==> src/rtl/fifo_pkg.sv <==
// Shared helpers for the fall-through FIFO: pointer sizing and wrap-around
// increment for indices into a storage array of arbitrary depth.
package fifo_pkg;

  // Index width for a storage array of `depth` entries, never less than 1 bit.
  function automatic int unsigned ptr_bits(input int unsigned depth);
    return (depth <= 2) ? 1 : $clog2(depth);
  endfunction

  // Increment with wrap from depth-1 back to 0, so depth need not be a power of two.
  function automatic logic [31:0] next_ptr(input logic [31:0] ptr, input logic [31:0] depth);
    return (ptr >= depth - 32'd1) ? 32'd0 : ptr + 32'd1;
  endfunction

endpackage

==> src/rtl/fifo_ptr.sv <==
// Wrap-around index counter used for the FIFO read and write pointers.
// Ports:
//   clk_i  - clock, rising edge
//   rst_i  - synchronous reset, active-high (index -> 0)
//   clr_i  - synchronous clear (index -> 0), lower priority than rst_i
//   inc_i  - advance index by one, wrapping at DEPTH-1
//   idx_o  - current index
module fifo_ptr
  import fifo_pkg::*;
#(
  parameter int DEPTH = 8,
  parameter int PW    = int'(ptr_bits(DEPTH))
) (
  input  logic          clk_i,
  input  logic          rst_i,
  input  logic          clr_i,
  input  logic          inc_i,
  output logic [PW-1:0] idx_o
);

  logic [PW-1:0] idx_q;
  logic [PW-1:0] idx_d;

  always_comb begin
    idx_d = idx_q;
    if (clr_i) begin
      idx_d = '0;
    end else if (inc_i) begin
      idx_d = PW'(next_ptr(32'(idx_q), 32'(DEPTH)));
    end
  end

  always_ff @(posedge clk_i) begin
    if (rst_i) begin
      idx_q <= '0;
    end else begin
      idx_q <= idx_d;
    end
  end

  assign idx_o = idx_q;

endmodule

==> src/rtl/fifo_ft.sv <==
// Single-clock register-based FIFO with optional fall-through, push-while-full
// (when paired with a pop), programmable almost-full/almost-empty flags and
// sticky overflow/underflow error flags.
// Ports:
//   clk_i, rst_i          - clock and synchronous active-high reset
//   flush_i               - synchronous flush (same effect as reset, lower priority)
//   push_i, data_i        - write request and data
//   pop_i, data_o         - read request and head entry
//   full_o, empty_o       - usage == DEPTH / usage == 0
//   almost_full_o         - usage >= AF_THRESH
//   almost_empty_o        - usage <= AE_THRESH
//   usage_o               - number of stored entries
//   overflow_o            - sticky: a push was rejected
//   underflow_o           - sticky: a pop was rejected
module fifo_ft
  import fifo_pkg::*;
#(
  parameter int  DATA_WIDTH   = 32,
  parameter int  DEPTH        = 8,
  parameter bit  FALL_THROUGH = 1'b0,
  parameter int  AF_THRESH    = DEPTH - 1,
  parameter int  AE_THRESH    = 1,
  parameter type DTYPE        = logic [DATA_WIDTH-1:0],
  parameter int  INDEX_BITS   = $clog2(DEPTH + 1)
) (
  input  logic                  clk_i,
  input  logic                  rst_i,
  input  logic                  flush_i,
  input  logic                  push_i,
  input  DTYPE                  data_i,
  input  logic                  pop_i,
  output DTYPE                  data_o,
  output logic                  full_o,
  output logic                  empty_o,
  output logic                  almost_full_o,
  output logic                  almost_empty_o,
  output logic [INDEX_BITS-1:0] usage_o,
  output logic                  overflow_o,
  output logic                  underflow_o
);

  localparam int          PW   = int'(ptr_bits(DEPTH));
  localparam logic [31:0] AF_T = 32'(AF_THRESH);
  localparam logic [31:0] AE_T = 32'(AE_THRESH);

  if (DEPTH < 1) begin : g_depth_check
    $error("fifo_ft: DEPTH must be at least 1");
  end

  DTYPE                  mem_q [DEPTH];
  logic [PW-1:0]         rd_ptr;
  logic [PW-1:0]         wr_ptr;
  logic [INDEX_BITS-1:0] usage_q, usage_d;
  logic                  overflow_q, overflow_d;
  logic                  underflow_q, underflow_d;

  logic empty, full;
  logic push, pop, bypass;
  logic do_wr, do_rd;

  assign empty = (usage_q == '0);
  assign full  = (usage_q == INDEX_BITS'(DEPTH));

  assign pop    = pop_i & (~empty | (FALL_THROUGH & push_i));
  // When full the pop frees the head slot in the same cycle, so the push fits.
  assign push   = push_i & (~full | pop_i);
  // Empty fall-through push+pop hands data_i straight through; nothing is stored.
  assign bypass = FALL_THROUGH & empty & push_i & pop_i;

  // Flush also suppresses storage/pointer activity so a same-cycle request is ignored.
  assign do_wr = push & ~bypass & ~flush_i;
  assign do_rd = pop  & ~bypass & ~flush_i;

  always_comb begin
    usage_d     = usage_q;
    overflow_d  = overflow_q;
    underflow_d = underflow_q;
    if (flush_i) begin
      usage_d     = '0;
      overflow_d  = 1'b0;
      underflow_d = 1'b0;
    end else begin
      case ({do_wr, do_rd})
        2'b10:   usage_d = usage_q + INDEX_BITS'(1);
        2'b01:   usage_d = usage_q - INDEX_BITS'(1);
        default: usage_d = usage_q;
      endcase
      if (push_i & ~push) overflow_d  = 1'b1;
      if (pop_i  & ~pop)  underflow_d = 1'b1;
    end
  end

  always_ff @(posedge clk_i) begin
    if (rst_i) begin
      usage_q     <= '0;
      overflow_q  <= 1'b0;
      underflow_q <= 1'b0;
    end else begin
      usage_q     <= usage_d;
      overflow_q  <= overflow_d;
      underflow_q <= underflow_d;
    end
  end

  // Storage is deliberately left out of reset/flush.
  always_ff @(posedge clk_i) begin
    if (~rst_i & do_wr) begin
      mem_q[wr_ptr] <= data_i;
    end
  end

  fifo_ptr #(.DEPTH(DEPTH), .PW(PW)) u_rd_ptr (
    .clk_i (clk_i),
    .rst_i (rst_i),
    .clr_i (flush_i),
    .inc_i (do_rd),
    .idx_o (rd_ptr)
  );

  fifo_ptr #(.DEPTH(DEPTH), .PW(PW)) u_wr_ptr (
    .clk_i (clk_i),
    .rst_i (rst_i),
    .clr_i (flush_i),
    .inc_i (do_wr),
    .idx_o (wr_ptr)
  );

  always_comb begin
    if (!empty) begin
      data_o = mem_q[rd_ptr];
    end else if (FALL_THROUGH) begin
      data_o = data_i;
    end else begin
      data_o = '0;
    end
  end

  assign full_o         = full;
  assign empty_o        = empty;
  assign almost_full_o  = (32'(usage_q) >= AF_T);
  assign almost_empty_o = (32'(usage_q) <= AE_T);
  assign usage_o        = usage_q;
  assign overflow_o     = overflow_q;
  assign underflow_o    = underflow_q;

endmodule

==> config.mk <==
export PLATFORM = asap7
export DESIGN_NAME = fifo_ft
export DESIGN_NICKNAME = d
export VERILOG_FILES = /design/src/rtl/fifo_pkg.sv /design/src/rtl/fifo_ptr.sv /design/src/rtl/fifo_ft.sv
export SDC_FILE = /design/constraint.sdc
export NUM_CORES = 1
export LEC_CHECK = 0
export BUFFER_PORTS_ARGS = -buffer_cell BUFx2_ASAP7_75t_R
export CAP_MARGIN = 20
export CORE_ASPECT_RATIO = 1.1
export CORE_MARGIN = 1.2
export CORE_UTILIZATION = 36
export CORNER = TC
export CTS_BUF_LIST = BUFx4_ASAP7_75t_R
export CTS_CLUSTER_SIZE = 10
export DETAILED_ROUTE_END_ITERATION = 8
export SYNTH_ARGS = -nofsm -noshare
export SYNTH_HDL_FRONTEND = slang
export SYNTH_SLANG_ARGS = --single-unit
==> constraint.sdc <==
# times in ps, capacitances in fF
create_clock -name clk_i -period 238 [get_ports clk_i]
set_input_delay 23.8 -clock clk_i [delete_from_list [all_inputs] [get_ports clk_i]]
set_output_delay 23.8 -clock clk_i [all_outputs]
set_load 5 [all_outputs]
* Yosys cells after proc, flatten, opt, wreduce, memory -nomap -nowiden
Memories as Yosys holds them, arrays and structs flattened. A register that Yosys moved wholly into a read port is not among the register bits. Index checks and enable logic that the tools add are counted.
Storage, ports and cells: logic and storage cells 42, input port bits 37, output and inout port bits 42, memory bits (writable) 256, memories 1, register bits after elaboration 12
Memory list:
- mem_q | words 8, width 32, rd ports 1, clocked after memory_dff 1, write ports 1, line fifo_ft.sv:50 | DTYPE mem_q [DEPTH];
Cells by class: $lt $le $gt $ge 4, bitwise gates (word level) 14, mux-type cells 8, equality and inequality tests 3, reduce and logical (&&, ||, !) cells 3, add/subtract/negate cells 4
Operators with widths (number):
- $mux 32 | 1
- $mux 3 | 4
- $pmux 4 s2 | 1
- $and 1x1->1 | 7
- $add 3x1->3 const B | 2
- $ge 3x3->1 const B | 2
- $not 1->1 | 6
- $add 4x1->4 const B | 1
- $eq 4x4->1 const B | 1
- $ge 4x3->1 const B | 1
- $le 4x1->1 const B | 1
- $logic_not 4->1 | 1
- $sub 4x1->4 const B | 1
- $eq 2x1->1 const B | 1
- $eq 2x2->1 const B | 1
- $mux 1 | 2
- $reduce_bool 2->1 | 1
- $reduce_or 2->1 | 1
- $or 1x1->1 | 1

* Longest topological paths before layout
Gate-level depths: netlist of the first run.
depth after elaboration 8, gate-level depth with buffers 9, mapped depth without buffers 7

* Hierarchy
Synthesis of the first run repeated with hierarchy kept, for this count alone.
Second synthesis, totals: cells, all modules 1470, area, all modules 181.827 um^2
Modules (own cells, without submodules):
- fifo_ft | cells each 1436, area each 177.482 um^2, times used 1, seq. area each 76.399 um^2
- fifo_ptr | cells each 17, area each 2.172 um^2, times used 2, seq. area each 0.875 um^2

* Worst setup path after synthesis of the first run
Ideal clock, no wire load.
kind register to register, start reg usage_q[0] (netlist: usage_o[0]), end reg (tool-made name), required time 217.9 ps, library setup time 20.1 ps, buffers on the path 1, data arrival time 255.8 ps, clock period less this slack 275.9 ps, setup slack -37.9 ps, stages on the path, launching flop included 9, cell sequence DFFHQNx1 -> BUFx4f -> AND3x2 -> NAND2x2 -> INVx4 -> OR3x1 -> OR2x2 -> XOR2x2 -> AND2x2
RTL lines:
- start: declaration | line fifo_ft.sv:53 | logic [INDEX_BITS-1:0] usage_q, usage_d;
- start signal: assignment | line fifo_ft.sv:99 | usage_q <= usage_d;

==> metrics.md, run 1 <==
| Metric | Value |
|---|---|
| Unrepaired setup endpoints after global routing | `yes` |
| Required time worst endpoint | `214 ps` |
| Post-DP HPWL | `2.415 mm` |
| DRT M2 WL | `1.927 mm` |
| Die area | `627.5 um2` |
| Remaining antenna violation count | `0` |
| Worst setup margin | `-153.9 ps` |
| Clk slew on worst S/H paths | `18 ps` |
| Top area cells in the synthesized netlist | `DFFHQNx1 (43%), NOR2x1 (12%), AO21x1 (11%)` |
| Syn avg cell area | `0.1266 um2` |
| Max Buffers Root-to-Sink | `3` |
| Via/cell ratio | `7.066` |
| Diodes inserted | `0` |
| Post-route DRC | `0` |
| Total Power | `3.289 mW` |
| CTS tree | `done` |
| Total gr overflow | `0` |
| DP Worst Slack | `-43.67 ps` |
| Max Clk Rate | `2.551 GHz` |
| Core Rows | `87` |
| Vias in the first global route | `12862` |
| Pwr per Cell Area | `13010 nW/um2` |
| 1st-iter DRT viols | `350` |
| Syn. warnings | `1` |
| Max IR drop VDD | `5.800 mV` |
| HP Class | `input pin to flip-flop` |
| # fillers | `2378` |
| Final count of hold timing violations | `0` |
| Synth unique cells | `32` |
| Die Wd | `23.99 um` |
| DR WL M4 | `384 um` |
| Data arrival time of the critical path | `368 ps` |
| Area grow syn2layout | `36.86%` |
| Worst setup EP type | `output port` |
| Max-cap violations | `0` |
| Drt total wl | `4.843 mm` |
| Failing checks | `negative setup slack` |
| Largest net degree at the start of global routing | `33` |
| Die Y | `26.15 um` |
| Via Count | `14154` |
| Critical Path Fanout Max | `16` |
| Fin crit period | `391.9 ps` |
| Hold WS | `7.067 ps` |
| Share of layout cells above drive strength 1 | `0.5178` |
| H-tree depth | `2` |
| Global-route wire length before repair | `7.229 mm` |
| Status | `finished with violations` |
| Lkg Pwr | `308.2 nW` |
| Setup CP Type | `flip-flop to output port` |
| R2R Path Start | `usage_o[1]$_SDFFE_PP0P_` |
| FF+latch count, synth | `271` |
| Setup-failing EPs final | `309` |
| Synthesized area | `184.6 um2` |
| Ports | `79` |
| Layout Nets | `1828` |
| Sequential area share after synthesis | `0.4280` |
| Clock Skew | `9.136 ps` |
| Buffers on Ports | `78` |
| WHS Path Cells | `5` |
| CP Launch Type | `flip-flop` |
| Post-synthesis net count | `1495` |
| Placed instance count | `1684` |
| Syn Inst Count | `1458` |
| CTS buffer count | `50` |
| Leading area contributor after synthesis | `DFFHQNx1` |
| Worst-Skew Late Latency | `103 ps` |
| Count leader, synth | `DFFHQNx1` |
| Routed wire per std cell | `2.418 um` |
| CTS root buf | `BUFx4` |
| Routability Congestion | `0.5180` |
| Drt first pass iters | `4` |
| Cells on worst reg2reg path | `10` |
| Max transition margin | `0.8000` |
| Async S/R FF share, synth | `0` |
| CTS Sinks | `271` |
| Commonest cells post-synth | `DFFHQNx1 (271), NOR2x1 (257), AO21x1 (229), INVx1 (144), NAND2x1 (134)` |
| Most used DFF post-synth | `DFFHQNx1` |
| HP Start | `data_i[6]` |
| Period utilization | `1.647` |
| Core box area | `506.1 um2` |
| Post-synth top area share | `0.4280` |
| Post-Layout Cell Count | `2003` |
| Total GRT Usage | `0.09151` |
| Routed length on M3 | `2.391 mm` |
| Max-slew violation count | `0` |
| Starting Density | `0.3648` |
| Tightest Pin Transition | `64.02 ps` |
-- routing by layer --
metal | global-route usage | share of wire | vias up
M1 | - | - | 5483
M2 | 0.2140 | 0.40 | 7831
M3 | 0.1906 | 0.49 | 711
M4 | 0.01735 | 0.079 | 129
M5 | 0.02089 | 0.029 | 0
M6 | 0 | 0 | 0
M7 | 0 | 0 | -
-- registers in the layout (all words and copies together) (netlist names), named ones only --
register / cells
overflow_o: 1
usage_o: 4
underflow_o: 1
u_wr_ptr.idx_o: 3
mem_q: 256
u_rd_ptr.idx_o: 3
-- final cells by class --
cell class / instances / area [um2] / share of cell area
Clock buffer: 80 / 8.165 / 0.03231
Sequential cell: 271 / 79.07 / 0.3129
Multi-Input combinational cell: 931 / 102.4 / 0.4053
Timing Repair Buffer: 392 / 50.84 / 0.2012
Clock inverter: 10 / 0.6269 / 0.002481
Inverter: 145 / 6.503 / 0.02573
Tap cell: 174 / 5.074 / 0.02008
-- final timing paths --
path                                 end  slack (ps)
setup / recovery              data_o[12]        -154
hold / removal     mem_q[1][6]$_DFFE_PP_           7
setup reg to reg  mem_q[0][14]$_DFFE_PP_         -80
hold reg to reg                flip-flop          67
-- stage by stage --
| stage | area, um2 | utilization | TNS (ps) |
|---|---|---|---|
| after detailed placement | 204.0 | 0.4031 | -9378 |
| after global routing | 252.7 | 0.4993 | -24613 |
| after CTS | 247.2 | 0.4884 | -20337 |
| after global placement | 204.0 | 0.4031 | -9000 |
| after floorplan | 200.6 | - | -6000 |
| final | 252.7 | 0.4993 | -22172 |
-- logic make-up after synthesis --
group           after synthesis  synth area share
simple gates                528            0.2526
compound gates              397            0.2133
flops                       271            0.4280
buf+inv                     258            0.1026
xor+xnor                      4          0.003553
-- power by group --
part	internal [mW]	total (mW)	switching, mW
logic	0.333	0.524	0.190
clock network	0.603	1.12	0.516
registers	1.53	1.65	0.120
-- placed cells by master (no fill, tap or decap), drive strengths merged, types with 3 or more instances in the layout --
| master | n |
|---|---|
| OR2 | 3 |
| OA211 | 128 |
| AND2 | 6 |
| OA21 | 5 |
| XNOR2 | 3 |
| INV | 155 |
| OR3 | 72 |
| OAI21 | 4 |
| DFFHQN | 271 |
| AO21 | 257 |
| NAND2 | 135 |
| NOR2 | 257 |
| BUF | 472 |
| AND3 | 49 |
-- critical path, cell delays in order (launching register included) --
cell	delay [ps]
DFFHQNx3	80
BUFx12f	29
BUFx6f	30
NAND2x1	13
OA211x2	28
OR3x1	16
AND3x2	30
BUFx2	29
-- repair_timing --
item | CTS | global route
gates resized for setup | 292 | 91
hold endpoints to repair | 271 | 56
cloned | 54 | 4
setup buffers | 40 | 25
endpoints found under the setup margin | 304 | 309
hold buffers | 110 | 15
pin swaps | 14 | 8
(Power assumes the default switching activity.)
==> inputs of run 2 (changes only) <==
--- a/config.mk
+++ b/config.mk
@@ -8,7 +8,7 @@
 export BUFFER_PORTS_ARGS = -buffer_cell BUFx2_ASAP7_75t_R
 export CAP_MARGIN = 20
 export CORE_ASPECT_RATIO = 1.1
-export CORE_MARGIN = 1.2
+export CORE_MARGIN = 1.5
 export CORE_UTILIZATION = 36
 export CORNER = TC
 export CTS_BUF_LIST = BUFx4_ASAP7_75t_R
==> run 2 against run 1 <==
  * The flow still finishes with violations (negative setup slack)
  * Utilization down 0.22 points
  * Routed wire length shrank 2.1%
  * Design area fell by 0.45%
  * Global-route usage down 0.75 points
  * Sequential power about the same
  * Register-to-register slack better by 3 ps
  * Maximum frequency is 0.70% lower
  * Clock power fell by 4%
  * Non-clock buffer count is 12 lower
==> metrics.md, run 2 (same netlist as run 1, synthesis figures left out) <==
| Metric | Value |
|---|---|
| Status | `finished with violations` |
| Failing checks | `negative setup slack` |
| Unrepaired setup endpoints after global routing | `yes` |
| CTS Sinks | `271` |
| Clk slew on worst S/H paths | `18 ps` |
| Largest register FFs | `256` |
| DRT M2 WL | `1.876 mm` |
| Max IR drop VDD | `5.172 mV` |
| Max transition margin | `0.8044` |
| Fin crit period | `394.7 ps` |
| Post-DP HPWL | `2.560 mm` |
| Total gr overflow | `0` |
| Global-route wire length before repair | `7.009 mm` |
| Data arrival time of the critical path | `371 ps` |
| Setup-failing EPs final | `309` |
| Final count of hold timing violations | `0` |
| Critical Path Fanout Max | `13` |
| CP Launch Type | `flip-flop` |
| HP Class | `input pin to flip-flop` |
| Max Clk Rate | `2.534 GHz` |
| CTS tree | `done` |
| Core Rows | `87` |
| CTS root buf | `BUFx4` |
| Area grow syn2layout | `36.24%` |
| Remaining antenna violation count | `0` |
| Required time worst endpoint | `214 ps` |
| Pwr per Cell Area | `12900 nW/um2` |
| Diodes inserted | `0` |
| Routability Congestion | `0.5433` |
| Largest net degree at the start of global routing | `35` |
| Layout Nets | `1815` |
| 1st-iter DRT viols | `214` |
| Routed length on M3 | `2.402 mm` |
| Total Power | `3.245 mW` |
| DR WL M4 | `353 um` |
| Total GRT Usage | `0.08402` |
| Final Core Density | `0.4970` |
| Most flop-heavy register | `mem_q` |
| H-tree depth | `2` |
| Vias in the first global route | `12570` |
| CTS buffer count | `49` |
| Starting Density | `0.3648` |
| Post-route DRC | `0` |
| Routed wire per std cell | `2.390 um` |
| DP Worst Slack | `-46.74 ps` |
| Worst setup margin | `-156.7 ps` |
| Via Count | `13982` |
| Worst setup EP type | `output port` |
| Share of layout cells above drive strength 1 | `0.5202` |
| Setup CP Type | `flip-flop to output port` |
| Top sig layer | `M5` |
| Die Y | `26.75 um` |
| Drt first pass iters | `4` |
| Max-cap violations | `0` |
| Lkg Pwr | `306.4 nW` |
| Core box area | `506.1 um2` |
| Die area | `657.9 um2` |
| Die Wd | `24.59 um` |
| Drt total wl | `4.740 mm` |
| Period utilization | `1.658` |
| Clock Skew | `6.424 ps` |
| Commonest non-fill, non-tap cells in the layout | `DFFHQNx1 (269), NOR2x2 (248), AO21x1 (229)` |
| Tightest Pin Transition | `62.58 ps` |
| Via/cell ratio | `7.051` |
| Buffers on Ports | `78` |
| Ports | `79` |
| Most common cell after layout, fill and taps aside | `DFFHQNx1` |
| Max-slew violation count | `0` |
| Max Buffers Root-to-Sink | `3` |
| Worst-Skew Late Latency | `101 ps` |
==> run 2: cell count changes in the layout (fill, tap and decap cells not counted), moves of 2 or more <==
cell     previous run  this run
NOR2x2            233       248
NOR2x1             24         9
BUFx12f            64        82
BUFx24              3         0
BUFx4f              6         9
INVx2              11         5
BUFx4              80        78
BUFx3              46        50
BUFx6f             79        65
BUFx16f             8         1
BUFx2             183       170
==> run 2: per-stage QoR <==
step           instance area, um2  instances  hold slack, ps  setup TNS [ps]
2_1_floorplan               200.6       1458           31.25           -6000
3_3_place_gp                205.2       1699           53.51           -8125
3_5_place_dp                205.2       1699           53.76           -9216
4_1_cts                     244.9       1965          0.5159          -19577
5_1_grt                     251.6       1983          0.1393          -23051
6_report                    251.6       1983           6.353          -20397
==> run 2: path summary, 6_finish.rpt <==
kind,depth (start not counted),end,start,slack [ps]
min,5,mem_q[7][7]$_DFFE_PP_,data_i[7],6
min reg2reg,2,flip-flop,u_rd_ptr.idx_o[1]$_SDFFE_PP0P_,64
max reg2reg,10,mem_q[0][23]$_DFFE_PP_,usage_o[0]$_SDFFE_PP0P_,-77
max,7,data_o[2],flip-flop,-157
==> run 2: final cells by class <==
class / count / area, um2
Clock buffer: 76 / 7.757
Clock inverter: 6 / 0.4082
Fill cell: 2431 / 254.6
Inverter: 145 / 6.474
Multi-Input combinational cell: 931 / 103.2
Sequential cell: 271 / 79.07
Tap cell: 174 / 5.074
Timing Repair Buffer: 380 / 49.54
==> run 2: layer usage <==
layer  up-vias  global-route usage
M6           0                   0
M1        5451                   -
M2        7784              0.1939
M3         621              0.1763
M4         126             0.01969
M7           -                   0
M5           0             0.01595
==> run 2: timing repair <==
item | CTS | global route
resized for setup | 285 | 115
setup endpoints to repair | 305 | 310
pin swaps | 16 | 13
cloned | 41 | 7
hold buffers | 107 | 9
setup buffers | 38 | 13
hold endpoints to repair | 271 | 28
==> run 2: worst max-delay path, stage by stage (launching register included) <==
cell and delay, ps:
DFFHQNx3 77, BUFx12f 29, BUFx3 30, NAND2x1 9, OA211x2 36, OR3x1 32
AND3x2 20, BUFx2 27
==> run 2: power by group <==
part	total [mW]	internal, mW	switching, mW
logic	0.525	0.332	0.192
clock network	1.07	0.571	0.501
registers	1.65	1.53	0.123
total	3.25	2.43	0.816
==> inputs of run 3 (changes only) <==
--- a/config.mk
+++ b/config.mk
@@ -14,6 +14,7 @@
 export CTS_BUF_LIST = BUFx4_ASAP7_75t_R
 export CTS_CLUSTER_SIZE = 10
 export DETAILED_ROUTE_END_ITERATION = 8
+export RECOVER_POWER = 25
 export SYNTH_ARGS = -nofsm -noshare
 export SYNTH_HDL_FRONTEND = slang
 export SYNTH_SLANG_ARGS = --single-unit
==> run 3 against run 2 <==
  * The flow still finishes with violations (negative setup slack)
  * Setup slack unchanged
  * Via count is essentially flat
  * Total power about the same
  * Critical path type unchanged
  * Critical endpoint unchanged
==> metrics.md, run 3 (same netlist as run 1, synthesis figures left out) <==
| Metric | Value |
|---|---|
| Status | `finished with violations` |
| Failing checks | `negative setup slack` |
| Cells on worst reg2reg path | `10` |
| Final count of hold timing violations | `0` |
| Worst setup margin | `-156.7 ps` |
| Post-route cell area | `251.5 um2` |
| Unrepaired setup endpoints after global routing | `yes` |
| Tightest Pin Transition | `62.58 ps` |
| Max Buffers Root-to-Sink | `3` |
| CP Cell Sequence | `BUFx12f > BUFx3 > NAND2x1 > OA211x2 > OR3x1 > AND3x2 > BUFx2` |
| Total GRT Usage | `0.08402` |
| Remaining antenna violation count | `0` |
| Cell family with most CP delay | `buffers and inverters` |
| Die Y | `26.75 um` |
| Via Count | `13986` |
| CTS Sinks | `271` |
| Area grow syn2layout | `36.24%` |
| Die Wd | `24.59 um` |
| H-tree depth | `2` |
| Max Clk Rate | `2.534 GHz` |
| Lkg Pwr | `306.4 nW` |
| Via/cell ratio | `7.053` |
| Diodes inserted | `0` |
| 1st-iter DRT viols | `214` |
| Global-route wire length before repair | `7.009 mm` |
| Worst setup EP type | `output port` |
| Max IR drop VDD | `5.172 mV` |
| Max incr delay on CP | `77 ps` |
| Die area | `657.9 um2` |
| Ports | `79` |
| CTS tree | `done` |
| Largest net degree at the start of global routing | `35` |
| Vias in the first global route | `12570` |
| Most common cell after layout, fill and taps aside | `DFFHQNx1` |
| Setup CP Type | `flip-flop to output port` |
| Data arrival time of the critical path | `371 ps` |
| Most flop-heavy register | `mem_q` |
| Core Rows | `87` |
| Post-DP HPWL | `2.560 mm` |
| Buffers on Ports | `78` |
| Setup-failing EPs final | `309` |
| DP Worst Slack | `-46.74 ps` |
| WHS Path Cells | `5` |
| Starting Density | `0.3648` |
| Max-slew violation count | `0` |
| Routed wire per std cell | `2.390 um` |
| Critical Path Fanout Max | `13` |
| Fin crit period | `394.7 ps` |
| Required time worst endpoint | `214 ps` |
| Total gr overflow | `0` |
| CP Launch Type | `flip-flop` |
| Clock Skew | `6.424 ps` |
| Share of layout cells above drive strength 1 | `0.5202` |
| Post-route DRC | `0` |
| Slowest stage cell on the critical path | `DFFHQNx3` |
| Core box area | `506.1 um2` |
| # fillers | `2432` |
| Period utilization | `1.658` |
| Largest register FFs | `256` |
| Commonest non-fill, non-tap cells in the layout | `DFFHQNx1 (269), NOR2x2 (248), AO21x1 (229)` |
| Layout Nets | `1815` |
| Routability Congestion | `0.5433` |
| Pwr per Cell Area | `12900 nW/um2` |
| CTS buffer count | `49` |
| Drt first pass iters | `4` |
| CTS root buf | `BUFx4` |
| Drt total wl | `4.740 mm` |
| Max-cap violations | `0` |
| Placed instance area | `205.2 um2` |
| CP Depth | `7` |
| HP Class | `input pin to flip-flop` |
| Clk slew on worst S/H paths | `18 ps` |
| Max transition margin | `0.8044` |
| Worst-Skew Late Latency | `101 ps` |
| Crit path buffers/inverters | `3` |
==> run 3: cell types whose count changed in the layout (fill, tap and decap cells not counted) <==
cell | before | now
BUFx2 | 170 | 171
BUFx3 | 50 | 49
==> run 3: through the flow <==
stage,hold WS [ps],cells,TNS (ps),utilization,total power [mW]
after global placement,53.51,1699,-8125,0.4054,2.119
after CTS,0.5159,1965,-19577,0.4839,3.228
after global routing,0.1393,1983,-23876,0.4970,3.335
after detailed placement,53.76,1699,-9216,0.4054,2.123
final,6.353,1983,-21182,0.4970,3.245
after floorplan,31.25,1458,-6000,-,2.054
==> run 3: final cells by class <==
type	instances	area, um2	share of cell area
Multi-Input combinational cell	931	103.2	0.4104
Sequential cell	271	79.07	0.3143
Timing Repair Buffer	380	49.53	0.1969
Clock buffer	76	7.757	0.03084
Inverter	145	6.474	0.02573
Tap cell	174	5.074	0.02017
Clock inverter	6	0.4082	0.001623
==> run 3: timing repair <==
| action | CTS | global route |
|---|---|---|
| cloned | 41 | 7 |
| pin swaps | 16 | 13 |
| setup buffers | 38 | 13 |
| hold endpoints to repair | 271 | 28 |
| gates resized for setup | 285 | 115 |
| endpoints found under the setup margin | 305 | 310 |
| hold buffers | 107 | 9 |
==> run 3: per-layer routing <==
metal | wire length [um] | global-route usage
M6 | 0 | 0
M5 | 107 | 0.01595
M2 | 1876 | 0.1939
M3 | 2402 | 0.1763
M4 | 353 | 0.01969
M7 | 0 | 0
==> run 3: worst min-delay path, cell delays in order <==
cell,delay (ps)
BUFx2,15
BUFx2,17
BUFx2,18
BUFx2,25
AO21x1,24
==> run 3: power breakdown <==
group | switching (mW) | leakage [nW] | internal [mW] | total (mW)
clock | 0.501 | 9.48 | 0.571 | 1.07
sequential | 0.122 | 59.0 | 1.53 | 1.65
combinational | 0.192 | 238 | 0.332 | 0.525
total | 0.816 | 306 | 2.43 | 3.25
==> run 3: path summary, 6_finish.rpt <==
path / start / to / slack (ps)
setup / recovery: flip-flop / data_o[2] / -157
hold / removal: data_i[7] / mem_q[7][7]$_DFFE_PP_ / 6
setup reg to reg: usage_o[0]$_SDFFE_PP0P_ / mem_q[0][23]$_DFFE_PP_ / -80
hold reg to reg: u_rd_ptr.idx_o[1]$_SDFFE_PP0P_ / flip-flop / 64
